### config.mk
export PLATFORM = ihp-sg13g2
export DESIGN_NAME = control_sequencer_flat
export DESIGN_NICKNAME = d
export VERILOG_FILES = /design/src/rtl/control_sequencer_pkg.sv /design/src/rtl/control_sequencer_if.sv /design/src/rtl/control_sequencer_op_class_decode.sv /design/src/rtl/control_sequencer.sv /design/src/flat_wrapper.sv
export SDC_FILE = /design/constraint.sdc
export NUM_CORES = 1
export LEC_CHECK = 0
export ABC_AREA = 1
export BUFFER_PORTS_ARGS = -buffer_cell sg13g2_buf_4
export CAP_MARGIN = 10
export CORE_AREA = 20 20 83 86
export DETAILED_ROUTE_END_ITERATION = 7
export DIE_AREA = 0 0 103 106
export GPL_ROUTABILITY_DRIVEN = 0
export HOLD_SLACK_MARGIN = 0.08
export PLACE_DENSITY_LB_ADDON = 0.1
export SLEW_MARGIN = 20
export SYNTH_ARGS = -nofsm -noshare
export SYNTH_HDL_FRONTEND = slang
export SYNTH_SLANG_ARGS = --single-unit
### constraint.sdc
create_clock -name clock -period 1.9 [get_ports clock]
set_input_delay 0 -clock clock [delete_from_list [all_inputs] [get_ports clock]]
set_output_delay 0 -clock clock [all_outputs]
set_load 0.02 [all_outputs]
### src/rtl/control_sequencer_pkg.sv
// Shared CPU control definitions: opcodes, ALU codes, sequencer state encoding, opcode classes.
// Latency: none (types and constants only).
// Backpressure: none; memory waits are handled by the sequencer itself.
package cpu_defs;

  localparam int OPW = 5;

  // ALU code driven for address and branch-target arithmetic
  localparam logic [OPW-1:0] ADD_OP = 5'b00011;

  localparam logic [OPW-1:0] OP_LD   = 5'b00000;
  localparam logic [OPW-1:0] OP_LDI  = 5'b00001;
  localparam logic [OPW-1:0] OP_ST   = 5'b00010;
  localparam logic [OPW-1:0] OP_ADD  = 5'b00011;
  localparam logic [OPW-1:0] OP_SUB  = 5'b00100;
  localparam logic [OPW-1:0] OP_AND  = 5'b00101;
  localparam logic [OPW-1:0] OP_OR   = 5'b00110;
  localparam logic [OPW-1:0] OP_SHL  = 5'b01011;
  localparam logic [OPW-1:0] OP_ADDI = 5'b01100;
  localparam logic [OPW-1:0] OP_ANDI = 5'b01101;
  localparam logic [OPW-1:0] OP_ORI  = 5'b01110;
  localparam logic [OPW-1:0] OP_BR   = 5'b10011;
  localparam logic [OPW-1:0] OP_JR   = 5'b10100;
  localparam logic [OPW-1:0] OP_NOP  = 5'b11010;
  localparam logic [OPW-1:0] OP_HALT = 5'b11011;

  typedef enum logic [3:0] {
    ST_RST    = 4'd0,
    ST_T0     = 4'd1,
    ST_T1     = 4'd2,
    ST_T2     = 4'd3,
    ST_T3     = 4'd4,
    ST_T4     = 4'd5,
    ST_T5     = 4'd6,
    ST_T6     = 4'd7,
    ST_T7     = 4'd8,
    ST_HALTED = 4'd9
  } state_t;

  // One-hot opcode class vector, indexed by the CL_* positions
  localparam int NCLASS  = 10;
  localparam int CL_ALU3 = 0;
  localparam int CL_ALUI = 1;
  localparam int CL_LD   = 2;
  localparam int CL_LDI  = 3;
  localparam int CL_ST   = 4;
  localparam int CL_BR   = 5;
  localparam int CL_JR   = 6;
  localparam int CL_NOP  = 7;
  localparam int CL_HALT = 8;
  localparam int CL_ILL  = 9;

  typedef logic [NCLASS-1:0] op_class_t;

  // Immediate forms reuse the register-form ALU code of the same operation
  function automatic logic [OPW-1:0] imm_alu_op(input logic [OPW-1:0] op);
    case (op)
      OP_ANDI: return OP_AND;
      OP_ORI:  return OP_OR;
      default: return ADD_OP;
    endcase
  endfunction

endpackage

### src/rtl/control_sequencer_if.sv
// Bundles the sequencer's instruction/status inputs and all datapath control outputs.
// Latency: none (wires only).
// Backpressure: mem_rdy is the only handshake; the sequencer holds its strobes until it is seen.
interface control_sequencer_if;
  import cpu_defs::*;

  logic [31:0]    instr;
  logic           con_ff;
  logic           mem_rdy;

  logic           Gra, Grb, Grc, Rin, Rout, BAout;
  logic           PCout, Zlowout, MDRout, Cout;
  logic           PCin, IRin, MARin, MDRin, Yin, Zin, CONin, IncPC;
  logic           Read, Write;
  logic [OPW-1:0] alu_op;
  logic           run;
  logic           illegal;

  // Sequencer side: consumes instruction/status, drives controls
  modport master (
    input  instr, con_ff, mem_rdy,
    output Gra, Grb, Grc, Rin, Rout, BAout,
    output PCout, Zlowout, MDRout, Cout,
    output PCin, IRin, MARin, MDRin, Yin, Zin, CONin, IncPC,
    output Read, Write, alu_op, run, illegal
  );

  // Datapath side: supplies instruction/status, consumes controls
  modport slave (
    output instr, con_ff, mem_rdy,
    input  Gra, Grb, Grc, Rin, Rout, BAout,
    input  PCout, Zlowout, MDRout, Cout,
    input  PCin, IRin, MARin, MDRin, Yin, Zin, CONin, IncPC,
    input  Read, Write, alu_op, run, illegal
  );

endinterface

### src/rtl/control_sequencer_op_class_decode.sv
// Maps a 5-bit opcode onto a one-hot instruction class vector.
// Latency: combinational, zero cycles.
// Backpressure: none.
module op_class_decode
  import cpu_defs::*;
(
  input  logic [OPW-1:0] opcode,
  output op_class_t      op_class
);

  // Exactly one class bit set for every opcode value; unknown opcodes land in ILL
  always_comb begin
    op_class = '0;
    if (opcode >= OP_ADD && opcode <= OP_SHL) begin
      op_class[CL_ALU3] = 1'b1;
    end else begin
      case (opcode)
        OP_ADDI, OP_ANDI, OP_ORI: op_class[CL_ALUI] = 1'b1;
        OP_LD:                    op_class[CL_LD]   = 1'b1;
        OP_LDI:                   op_class[CL_LDI]  = 1'b1;
        OP_ST:                    op_class[CL_ST]   = 1'b1;
        OP_BR:                    op_class[CL_BR]   = 1'b1;
        OP_JR:                    op_class[CL_JR]   = 1'b1;
        OP_NOP:                   op_class[CL_NOP]  = 1'b1;
        OP_HALT:                  op_class[CL_HALT] = 1'b1;
        default:                  op_class[CL_ILL]  = 1'b1;
      endcase
    end
  end

endmodule

### src/rtl/control_sequencer.sv
// Hard-wired Moore control unit: steps fetch/execute T-states and decodes datapath controls.
// Latency: controls are a combinational decode of the current state (plus opcode/con_ff).
// Backpressure: T1, ld-T6 and st-T7 hold their memory strobes until mem_rdy is sampled high.
module control_sequencer
  import cpu_defs::*;
(
  input  logic                clock,
  input  logic                reset,
  control_sequencer_if.master bus
);

  state_t         state_q, state_d;
  logic           t1_wait_q;
  op_class_t      cls;
  logic [OPW-1:0] opcode;

  assign opcode = bus.instr[31:27];

  op_class_decode u_decode (
    .opcode   (opcode),
    .op_class (cls)
  );

  // State register; t1_wait_q marks T1 cycles after the first so the PC update fires once
  always_ff @(posedge clock or posedge reset) begin
    if (reset) begin
      state_q   <= ST_RST;
      t1_wait_q <= 1'b0;
    end else begin
      state_q   <= state_d;
      t1_wait_q <= (state_q == ST_T1) && !bus.mem_rdy;
    end
  end

  // Next-state and control decode; every output defaults to 0 so none can float to X
  always_comb begin
    state_d     = state_q;
    bus.Gra     = 1'b0;
    bus.Grb     = 1'b0;
    bus.Grc     = 1'b0;
    bus.Rin     = 1'b0;
    bus.Rout    = 1'b0;
    bus.BAout   = 1'b0;
    bus.PCout   = 1'b0;
    bus.Zlowout = 1'b0;
    bus.MDRout  = 1'b0;
    bus.Cout    = 1'b0;
    bus.PCin    = 1'b0;
    bus.IRin    = 1'b0;
    bus.MARin   = 1'b0;
    bus.MDRin   = 1'b0;
    bus.Yin     = 1'b0;
    bus.Zin     = 1'b0;
    bus.CONin   = 1'b0;
    bus.IncPC   = 1'b0;
    bus.Read    = 1'b0;
    bus.Write   = 1'b0;
    bus.alu_op  = '0;
    bus.illegal = 1'b0;
    bus.run     = (state_q != ST_RST) && (state_q != ST_HALTED);

    unique case (state_q)
      ST_RST: state_d = ST_T0;

      ST_T0: begin
        bus.PCout = 1'b1;
        bus.MARin = 1'b1;
        bus.IncPC = 1'b1;
        bus.Zin   = 1'b1;
        state_d   = ST_T1;
      end

      ST_T1: begin
        bus.Read  = 1'b1;
        bus.MDRin = 1'b1;
        if (!t1_wait_q) begin
          bus.Zlowout = 1'b1;
          bus.PCin    = 1'b1;
        end
        if (bus.mem_rdy) state_d = ST_T2;
      end

      ST_T2: begin
        bus.MDRout = 1'b1;
        bus.IRin   = 1'b1;
        state_d    = ST_T3;
      end

      ST_T3: begin
        state_d = ST_T0;
        if (cls[CL_ALU3] || cls[CL_ALUI]) begin
          bus.Grb  = 1'b1;
          bus.Rout = 1'b1;
          bus.Yin  = 1'b1;
          state_d  = ST_T4;
        end else if (cls[CL_LD] || cls[CL_LDI] || cls[CL_ST]) begin
          bus.Grb   = 1'b1;
          bus.BAout = 1'b1;
          bus.Yin   = 1'b1;
          state_d   = ST_T4;
        end else if (cls[CL_BR]) begin
          bus.Gra   = 1'b1;
          bus.Rout  = 1'b1;
          bus.CONin = 1'b1;
          state_d   = ST_T4;
        end else if (cls[CL_JR]) begin
          bus.Gra  = 1'b1;
          bus.Rout = 1'b1;
          bus.PCin = 1'b1;
        end else if (cls[CL_HALT]) begin
          state_d = ST_HALTED;
        end else if (cls[CL_ILL]) begin
          bus.illegal = 1'b1;
        end
      end

      ST_T4: begin
        state_d = ST_T5;
        if (cls[CL_ALU3]) begin
          bus.Grc    = 1'b1;
          bus.Rout   = 1'b1;
          bus.Zin    = 1'b1;
          bus.alu_op = opcode;
        end else if (cls[CL_ALUI]) begin
          bus.Cout   = 1'b1;
          bus.Zin    = 1'b1;
          bus.alu_op = imm_alu_op(opcode);
        end else if (cls[CL_LD] || cls[CL_LDI] || cls[CL_ST]) begin
          bus.Cout   = 1'b1;
          bus.Zin    = 1'b1;
          bus.alu_op = ADD_OP;
        end else if (cls[CL_BR]) begin
          bus.PCout = 1'b1;
          bus.Yin   = 1'b1;
        end else begin
          state_d = ST_T0;
        end
      end

      ST_T5: begin
        state_d = ST_T0;
        if (cls[CL_ALU3] || cls[CL_ALUI] || cls[CL_LDI]) begin
          bus.Zlowout = 1'b1;
          bus.Gra     = 1'b1;
          bus.Rin     = 1'b1;
        end else if (cls[CL_LD] || cls[CL_ST]) begin
          bus.Zlowout = 1'b1;
          bus.MARin   = 1'b1;
          state_d     = ST_T6;
        end else if (cls[CL_BR]) begin
          bus.Cout   = 1'b1;
          bus.Zin    = 1'b1;
          bus.alu_op = ADD_OP;
          state_d    = ST_T6;
        end
      end

      ST_T6: begin
        state_d = ST_T0;
        if (cls[CL_LD]) begin
          bus.Read  = 1'b1;
          bus.MDRin = 1'b1;
          state_d   = bus.mem_rdy ? ST_T7 : ST_T6;
        end else if (cls[CL_ST]) begin
          bus.Gra   = 1'b1;
          bus.Rout  = 1'b1;
          bus.MDRin = 1'b1;
          state_d   = ST_T7;
        end else if (cls[CL_BR] && bus.con_ff) begin
          bus.Zlowout = 1'b1;
          bus.PCin    = 1'b1;
        end
      end

      ST_T7: begin
        state_d = ST_T0;
        if (cls[CL_LD]) begin
          bus.MDRout = 1'b1;
          bus.Gra    = 1'b1;
          bus.Rin    = 1'b1;
        end else if (cls[CL_ST]) begin
          bus.Write = 1'b1;
          if (!bus.mem_rdy) state_d = ST_T7;
        end
      end

      ST_HALTED: state_d = ST_HALTED;

      default: state_d = ST_RST;
    endcase
  end

endmodule

### src/flat_wrapper.sv
// flat-port wrapper written by rule: the top's interface ports become plain ports
module control_sequencer_flat import cpu_defs::*;
  (clock, reset, bus_instr, bus_con_ff, bus_mem_rdy, bus_Gra, bus_Grb, bus_Grc, bus_Rin, bus_Rout, bus_BAout, bus_PCout, bus_Zlowout, bus_MDRout, bus_Cout, bus_PCin, bus_IRin, bus_MARin, bus_MDRin, bus_Yin, bus_Zin, bus_CONin, bus_IncPC, bus_Read, bus_Write, bus_alu_op, bus_run, bus_illegal);
  control_sequencer_if bus_i ();
  input  logic clock;
  input  logic reset;
  input wire logic [$bits(bus_i.instr)-1:0] bus_instr;
  input wire logic [$bits(bus_i.con_ff)-1:0] bus_con_ff;
  input wire logic [$bits(bus_i.mem_rdy)-1:0] bus_mem_rdy;
  output wire logic [$bits(bus_i.Gra)-1:0] bus_Gra;
  output wire logic [$bits(bus_i.Grb)-1:0] bus_Grb;
  output wire logic [$bits(bus_i.Grc)-1:0] bus_Grc;
  output wire logic [$bits(bus_i.Rin)-1:0] bus_Rin;
  output wire logic [$bits(bus_i.Rout)-1:0] bus_Rout;
  output wire logic [$bits(bus_i.BAout)-1:0] bus_BAout;
  output wire logic [$bits(bus_i.PCout)-1:0] bus_PCout;
  output wire logic [$bits(bus_i.Zlowout)-1:0] bus_Zlowout;
  output wire logic [$bits(bus_i.MDRout)-1:0] bus_MDRout;
  output wire logic [$bits(bus_i.Cout)-1:0] bus_Cout;
  output wire logic [$bits(bus_i.PCin)-1:0] bus_PCin;
  output wire logic [$bits(bus_i.IRin)-1:0] bus_IRin;
  output wire logic [$bits(bus_i.MARin)-1:0] bus_MARin;
  output wire logic [$bits(bus_i.MDRin)-1:0] bus_MDRin;
  output wire logic [$bits(bus_i.Yin)-1:0] bus_Yin;
  output wire logic [$bits(bus_i.Zin)-1:0] bus_Zin;
  output wire logic [$bits(bus_i.CONin)-1:0] bus_CONin;
  output wire logic [$bits(bus_i.IncPC)-1:0] bus_IncPC;
  output wire logic [$bits(bus_i.Read)-1:0] bus_Read;
  output wire logic [$bits(bus_i.Write)-1:0] bus_Write;
  output wire logic [$bits(bus_i.alu_op)-1:0] bus_alu_op;
  output wire logic [$bits(bus_i.run)-1:0] bus_run;
  output wire logic [$bits(bus_i.illegal)-1:0] bus_illegal;
  assign bus_i.instr = bus_instr;
  assign bus_i.con_ff = bus_con_ff;
  assign bus_i.mem_rdy = bus_mem_rdy;
  assign bus_Gra = bus_i.Gra;
  assign bus_Grb = bus_i.Grb;
  assign bus_Grc = bus_i.Grc;
  assign bus_Rin = bus_i.Rin;
  assign bus_Rout = bus_i.Rout;
  assign bus_BAout = bus_i.BAout;
  assign bus_PCout = bus_i.PCout;
  assign bus_Zlowout = bus_i.Zlowout;
  assign bus_MDRout = bus_i.MDRout;
  assign bus_Cout = bus_i.Cout;
  assign bus_PCin = bus_i.PCin;
  assign bus_IRin = bus_i.IRin;
  assign bus_MARin = bus_i.MARin;
  assign bus_MDRin = bus_i.MDRin;
  assign bus_Yin = bus_i.Yin;
  assign bus_Zin = bus_i.Zin;
  assign bus_CONin = bus_i.CONin;
  assign bus_IncPC = bus_i.IncPC;
  assign bus_Read = bus_i.Read;
  assign bus_Write = bus_i.Write;
  assign bus_alu_op = bus_i.alu_op;
  assign bus_run = bus_i.run;
  assign bus_illegal = bus_i.illegal;
  control_sequencer u_core (.clock(clock), .reset(reset), .bus(bus_i));
endmodule
Word level (Yosys, flattened, before mapping)
Cells that the tools add are included.
Widths: inputs -> output; s select.
Storage, ports and cells
  bits of input ports: 36
  word-level logic and storage cells: 139
  register bits after elaboration: 5
  output and inout bits: 27
Cells by class
  order comparisons: 2
  equal/unequal tests: 20
  reductions and logical operators: 15
  muxes and demuxes: 100
Operators by type and width (number)
  $mux 4: 17
  $mux 1: 58
  $pmux 4 s10: 1
  $eq 5x5->1 const B: 4
  $mux 5: 4
  $eq 4x3->1 const B: 4
  $pmux 1 s2: 8
  $eq 5x4->1 const B: 3
  $pmux 1 s3: 4
  $pmux 5 s2: 1
  $reduce_or 10->1: 1
  $mux 9: 1
  $eq 4x2->1 const B: 2
  $eq 4x4->1 const B: 2
  $mux 3: 2
  $pmux 3 s2: 1
  $eq 5x1->1 const B: 1
  $eq 5x2->1 const B: 1
  $ge 5x2->1 const B: 1
  $le 5x4->1 const B: 1
  $logic_not 5->1: 1
  $logic_or 1x1->1: 5
  $eq 4x1->1 const B: 1
  $logic_and 1x1->1: 4
  8 further kinds: 9

Longest topological paths before layout
Gate-level depths: netlist of the first run.
  depth in word-level cells: 11
  depth in mapped cells: 10
  mapped depth without buffers: 10

Cells and area by module
Synthesis of the first run repeated with hierarchy kept, for this count alone.
Second synthesis, totals
  cells, all modules: 177
  area total of the unflattened synthesis: 1632.9 µm²
By module, submodules not included
  control_sequencer: area each 1357.1 µm², times used 1, cells an instance 142, seq. area each 244.9 µm²
  op_class_decode: area each 275.8 µm², times used 1, cells an instance 35, seq. area each 0.0 µm²

Least setup slack after synthesis of the first run
OpenSTA, ideal clock, no wires.
  path kind: reg2reg
  start point: register u_core.state_q[2]
  end point: register u_core.state_q[2]
  library setup time: 0.120 ns
  stages on the path, launching flop included: 7
  arrival: 0.737 ns
  buffers on the path: 0
  slack: 1.042 ns
  data required time: 1.780 ns
  period minus slack after synthesis: 0.858 ns
  cells stage by stage: dfrbpq_1 inv_2 nor2_2 nand2_2 nor2_1 nor3_2 nand3_1
On the way
  longest elaborated chain between the ends: 2
  elaborated cells on any way between the ends: 12
  classes of those cells: eq/ne: 10; mux: 1; reduce/logical: 1
RTL lines
  start, declared: RTL line control_sequencer.sv:12  | state_t state_q, state_d;
  start signal, assigned: RTL line control_sequencer.sv:30  | state_q <= state_d;
  $eq 4x4->1 (tied with other cells): RTL line control_sequencer.sv:62  | unique case (state_q)
  $pmux 4 s10 / $ne 2x2->1 (equally long branches)
Several ways; a longest one is shown, not always the timed one.
A chain may end at the register's enable or synchronous reset.

Worst setup path in the final report of the first run
  start point: register u_core.state_q[0]
  end point: output bus_Rout
On the way
  longest elaborated chain between the ends: 2
  elaborated cells on any way between the ends: 4
  classes of those cells: eq/ne: 3; mux: 1
RTL lines
  $eq 4x3->1: RTL line control_sequencer.sv:62
  $pmux 1 s3 (*): RTL line control_sequencer.sv:62
  end, declared: RTL line flat_wrapper.sv:14  | output wire logic [$bits(bus_i.Rout)-1:0] bus_Rout;
Every way passes the cells marked *; elsewhere a longest branch is shown, timed or not.

==> impl_metrics.toml, run 1 <==
[critical_path]
cp_cell_sequence = "nand2_1, nor2_2, inv_2, nor2_2, inv_2, nand3b_1, buf_4"
path_max_fanout = 7
setup.worst_path.end = "bus_Rout"
critPathLaunchType = "register"
cp-startpoint = "u_core.state_q[0]$_DFFE_PP0P_"
worstPathArrival_ps = 1050
worstPathRequired_ps = 1900
crit_type = "reg2out"
rr_worst_depth = 8
r2r-end = "u_core.state_q[0]$_DFFE_PP0P_"
critPathCaptureType = "output pin"
crit_slowest_cell = "dfrbpq_1"
rrSetupSlack_ps = 930
r2r-start = "u_core.state_q[0]$_DFFE_PP0P_"
cpPeakStageDelay_ps = 230

[route]
vias = 931
drcViolationCount = 0
drt_first_pass_iters = 4
drt_iter0_drc = 105
route.metal3.wl_mm = 1.44
topRoutingLayerUsed = "Metal4"
via_per_inst = 5.17
ant_nets = 0
wl_metal4_um = 70
drt-total-wl_mm = 3.65
wl_per_cell_um = 20.3
metal2_length_mm = 2.14

[global_routing]
grt_pass1_vias = 951
antenna_found_initial = 0
grt-ovfl-total = 0
grt_usage_pct = 4.78
grt_max_degree = 9
grt_pass1_wl_mm = 5.86

[floorplanning]
taps = 0
dieArea_mm2 = 0.0109
boundaryPins = 63
core-area_mm2 = 0.00377
die_y_um = 106
num_rows = 16
fp.dieW_um = 103
initial_core_util_pct = 36.9

[cells_and_area]
finalInstanceArea_mm2 = 0.00193
fin_util_pct = 51.2
drive_above_1_share_pct = 36.7
multi_input_area_um2 = 983
fill_cells = 247
regArea_um2 = 245
antenna_cells = 0
final_nets = 217
synthToLayoutAreaGrowth_pct = 39.0

[clocking]
path_clk_slew_ps = 40
cts_tree = "done"
clk_latency_ps = 140
clockBufferDepth = 2
cts_made_buffers = 3
cts-root-buf = "buf_2"
cts.sinks = 5
htreeDepth = 1
cts_setup_buffers = 0

[synth]
synth_area_per_cell_um2 = 9.87
yosys_most_used_dff = "dfrbpq_1"
yosysUniqueCellTypes = 24
yosys.area.top_type = "dfrbpq_1"
synth_top_cells_by_area = "dfrbpq_1 18%, nand2_1 14%, nand3_1 10%"
syn_inst = 141
synth_most_common_cell = "nand2_1"
ys_warn_count = 1
yosysTopAreaCellShare_pct = 17.6
syn-num-nets = 177
ys_seq_area_share_pct = 17.6
synth_common_cells = "27 x nand2_1, 18 x inv_1, 16 x nand3_1, 16 x nor2_1, 11 x nor2_2"
ys_ff_latch = 5
netlist_area_mm2 = 0.00139

[pwr]
powerDensity_mw_per_mm2 = 400
p_leak_nw = 126
p_sw_share_pct = 42.0
p_seq_share_pct = 27.0
combPwrFrac_pct = 65.5
pwr-share-clk_pct = 7.5
p_total_mw = 0.775
peakVddDrop_mv = 2.69
internal_power_mw = 0.449
power.switching_mw = 0.325

[timing]
fin_crit_sh_pct = 55.1
min_period_ps = 1050
hold_violations = 0
rsz0062_at_grt = "false"
fmax_mhz = 956
drv_slew = 0
fin_tns_setup_ps = 0
hold-worst-slack_ps = 148
tightest_slew_ps = 256
skew_ps = 2.06
finalSetupViolations = 0
drv_fanout = 0
relSlewSlack_pct = 89.8

[flow_run]
cap_violations = 0

[placement]
port-buffer-count = 34
dp.final_hpwl_mm = 3.22
dpl-instance-area_mm2 = 0.00189

[hold_path]
hold_class = "in2async"

[outcome]
status = "complete, no violations"
==> worst min path at each step <==
stage                     slack, ps        start  cells after the start                            end
final                           150        reset                      2     u_core.t1_wait_q$_DFF_PP0_
after floorplan                  60  bus_mem_rdy                      1     u_core.t1_wait_q$_DFF_PP0_
after global placement          150  bus_mem_rdy                      2     u_core.t1_wait_q$_DFF_PP0_
after CTS                       150        reset                      2     u_core.t1_wait_q$_DFF_PP0_
after detailed placement        150  bus_mem_rdy                      2     u_core.t1_wait_q$_DFF_PP0_
after global routing            160        reset                      2  u_core.state_q[3]$_DFFE_PP0P_
==> per-layer routing <==
layer	global-route usage (%)	vias to the layer above
Metal3	6.68	15
Metal2	13.5	392
Metal1	-	524
Metal4	0	0
Metal5	0	-
==> layout make-up <==
class,instances,area share [%]
tie,1,0.375
clock buffer,3,1.41
clock inverter,1,0.281
inverter,25,7.69
timing repair buffer,36,26.7
multi-input combinational,109,50.8
sequential,5,12.7
==> cells in the final DEF (no fill, tap or decap), types with 6 or more instances in the layout <==
cell type	instances
a21oi_1	7
buf_4	34
inv_1	19
inv_2	7
nand2_1	27
nand2_2	7
nand3_1	16
nor2_1	16
nor2_2	11
o21ai_1	6
==> through the flow <==
stage	setup WS [ps]	instances
2_1_floorplan	1040	141
3_3_place_gp	941	175
3_5_place_dp	946	175
4_1_cts	850	180
5_1_grt	750	180
6_report	854	180
==> cells by family after synthesis <==
group | after synthesis | synth area share, %
other cells | 1 | 0.522
flops | 5 | 17.6
compound gates | 15 | 10.2
simple gates | 94 | 60.5
buf+inv | 26 | 11.2
==> repair_timing <==
action	in CTS	in global routing
endpoints found under the hold margin	1	0
hold buffers	1	0
setup endpoints to repair	0	0
gates resized for setup	0	0
==> power groups by stage <==
stage	clock network, mW	registers [mW]	logic [mW]
floorplan	0	0.206	0.292
global placement	0	0.210	0.516
detailed placement	0	0.211	0.513
CTS	0.0590	0.210	0.516
global route	0.0648	0.212	0.557
finish	0.0580	0.209	0.507
==> sequential cells by signal, summed over array words and instances, names as in the netlist <==
register	count
u_core.t1_wait_q	1
u_core.state_q	4
==> worst max-delay path: cells and delay by family, from the launching register on <==
| family | cells | cell delay [ps] |
|---|---|---|
| DFF | 1 | 230 |
| and+or+nand+nor | 4 | 450 |
| buffers and inverters | 3 | 220 |
No activity file was read; power rests on OpenSTA's default activity.
==> inputs of run 2 (changes only) <==
- ABC_AREA: 1 -> 0
- CORE_AREA: 20 20 83 86 -> not set
- CORE_MARGIN: not set -> 20
- CORE_UTILIZATION: not set -> 40
- DIE_AREA: 0 0 103 106 -> not set
- clock period: 1.9 -> 1 ns (I/O delays scaled with it)
==> impl_metrics.toml, run 2 <==
[outcome]
status = "finished with violations"
violations = "setup timing"

[timing]
fin_tns_setup_ps = -358
drv_slew = 0
drv_fanout = 0
worst_slack_ps = -89.8
finalSetupViolations = 9
tightest_slew_ps = 220
skew_ps = 3.34
min_period_ps = 1090
hold_violations = 0
fmax_mhz = 918
rsz0062_at_grt = "true"
relSlewSlack_pct = 91.2
fin_crit_sh_pct = 109
hold-worst-slack_ps = 111

[hold_path]
holdPathEnd = "u_core.t1_wait_q$_DFF_PP0_"
hold_class = "in2reg"
min_path_cells = 3
holdCritStartpoint = "bus_mem_rdy"

[critical_path]
r2r-end = "u_core.state_q[3]$_DFFE_PP0P_"
rrSetupSlack_ps = 20
r2r-start = "u_core.state_q[0]$_DFFE_PP0P_"
crit_type = "reg2out"
worstPathRequired_ps = 1000
cpPeakStageDelay_ps = 220
critPathLaunchType = "register"
worstPathArrival_ps = 1090
rr_worst_depth = 7
path_max_fanout = 7
cp_cell_sequence = "and2_1, nand3b_1, nand2b_1, a221oi_1, or2_1, buf_8"
crit_slowest_cell = "dfrbpq_2"
critPathCaptureType = "output pin"

[route]
via_per_inst = 5.73
drt-total-wl_mm = 5.03
drcViolationCount = 0
drt_first_pass_iters = 4
wl_per_cell_um = 22.3
vias = 1295
ant_nets = 0
drt_iter0_drc = 80

[global_routing]
grt_pass1_vias = 1270
antenna_found_initial = 0
grt_pass1_wl_mm = 7.75
grt_usage_pct = 6.27
grt-ovfl-total = 0
grt_max_degree = 9

[synth]
syn-num-nets = 195
yosysTopAreaCellShare_pct = 14.8
synth_common_cells = "20 x nand2_1, 18 x nor2_1, 17 x a21oi_1, 17 x o21ai_1"
yosys_most_used_dff = "dfrbpq_1"
yosys.area.top_type = "dfrbpq_1"
yosysUniqueCellTypes = 28
ys_seq_area_share_pct = 14.8
ys_warn_count = 1
ys_ff_latch = 5
netlist_area_mm2 = 0.00166
synth_most_common_cell = "nand2_1"
syn_inst = 159
synth_top_cells_by_area = "dfrbpq_1 15%, a21oi_1 9.3%, o21ai_1 9.3%"
synth_area_per_cell_um2 = 10.4

[clocking]
cts-root-buf = "buf_2"
cts_tree = "done"
cts.sinks = 5
clockBufferDepth = 2
cts_made_buffers = 3
path_clk_slew_ps = 40
clk_latency_ps = 140
htreeDepth = 1

[floorplanning]
num_rows = 16
boundaryPins = 63
initial_core_util_pct = 42.9
core-area_mm2 = 0.00386
dieArea_mm2 = 0.0109
fp.dieW_um = 104
die_y_um = 104
taps = 0

[placement]
post-place-ws_ps = 1.23
dpl-instance-area_mm2 = 0.00222
dp.final_hpwl_mm = 3.88
port-buffer-count = 34

[flow_run]
cap_violations = 0

[pwr]
p_leak_nw = 100
peakVddDrop_mv = 4.82
powerDensity_mw_per_mm2 = 831

[cells_and_area]
finalInstanceArea_mm2 = 0.00256
largest_reg_flops = 4
final_nets = 263
layout_common_cells = "33 x buf_1, 30 x buf_4, 17 x nor2_1, 17 x o21ai_1"
reg.largest.list = "u_core.state_q x4, u_core.t1_wait_q x1"
drive_above_1_share_pct = 32.3
synthToLayoutAreaGrowth_pct = 54.4
top_register = "u_core.state_q"
antenna_cells = 0
final_common_cell = "buf_1"
==> run 2: what timing repair did <==
action	in CTS	in global routing
resized for setup	25	17
setup buffers	6	8
pin swaps	9	11
setup endpoints to repair	18	25
gates cloned	0	0
hold buffers	0	0
==> run 2: worst max-delay path by stage <==
stage	startpoint	end	depth (start not counted)
2_1_floorplan	u_core.state_q[0]$_DFFE_PP0P_	bus_Rout	7
3_3_place_gp	u_core.state_q[2]$_DFFE_PP0P_	bus_Gra	6
3_5_place_dp	u_core.state_q[1]$_DFFE_PP0P_	bus_Gra	7
4_1_cts	u_core.state_q[2]$_DFFE_PP0P_	bus_Rout	7
5_1_grt	u_core.state_q[2]$_DFFE_PP0P_	bus_Rout	6
6_report	u_core.state_q[2]$_DFFE_PP0P_	bus_Rout	6
==> run 2: final cells by class <==
| cell class | instances | area [um^2] |
|---|---|---|
| fillers | 218 | 1300 |
| multi-input cells | 131 | 1290 |
| repair buffers | 78 | 934 |
| flip-flops and latches | 5 | 252 |
| inverters | 7 | 39.9 |
| clock buffers | 3 | 27.2 |
| tie cells | 1 | 7.26 |
| clock inverters | 1 | 5.44 |
==> run 2: layer usage <==
layer / wire (um) / GRT usage (%) / share of wire (%) / vias up
Metal1: - / - / - / 678
Metal2: 2580 / 16.5 / 51 / 570
Metal3: 2170 / 9.54 / 43 / 47
Metal4: 277 / 0 / 5.5 / 0
Metal5: 0 / 0 / 0 / -
==> run 2: metrics by stage <==
stage | utilization (%) | std cells | total power [mW]
floorplan | - | 159 | 1.15
global placement | 57.6 | 211 | 1.62
detailed placement | 57.6 | 211 | 1.63
CTS | 62.6 | 220 | 1.89
global route | 66.3 | 226 | 2.27
finish | 66.3 | 226 | 2.13
==> run 2: critical path: cells and delay by family (launching register included) <==
kind	cells	cell delay [ps]
simple gates	4	490
buf+inv	1	80
flops	1	220
compound gates	1	160
==> run 2: cell families (layout without fill, tap and decap cells) <==
kind of cell,count (synthesis),after routing,share of synthesized area [%]
AO/OA/AOI/OAI,42,42,24.4
buffers and inverters,22,89,12.5
multiplexers,1,1,1.10
other,1,1,0.438
flip-flops,5,5,14.8
AND/OR/NAND/NOR,88,88,46.8
==> run 2: where the power goes <==
group          switching, mW  internal [mW]
combinational          0.767          0.815
clock                 0.0484         0.0617
sequential            0.0588          0.375
total                  0.874           1.25
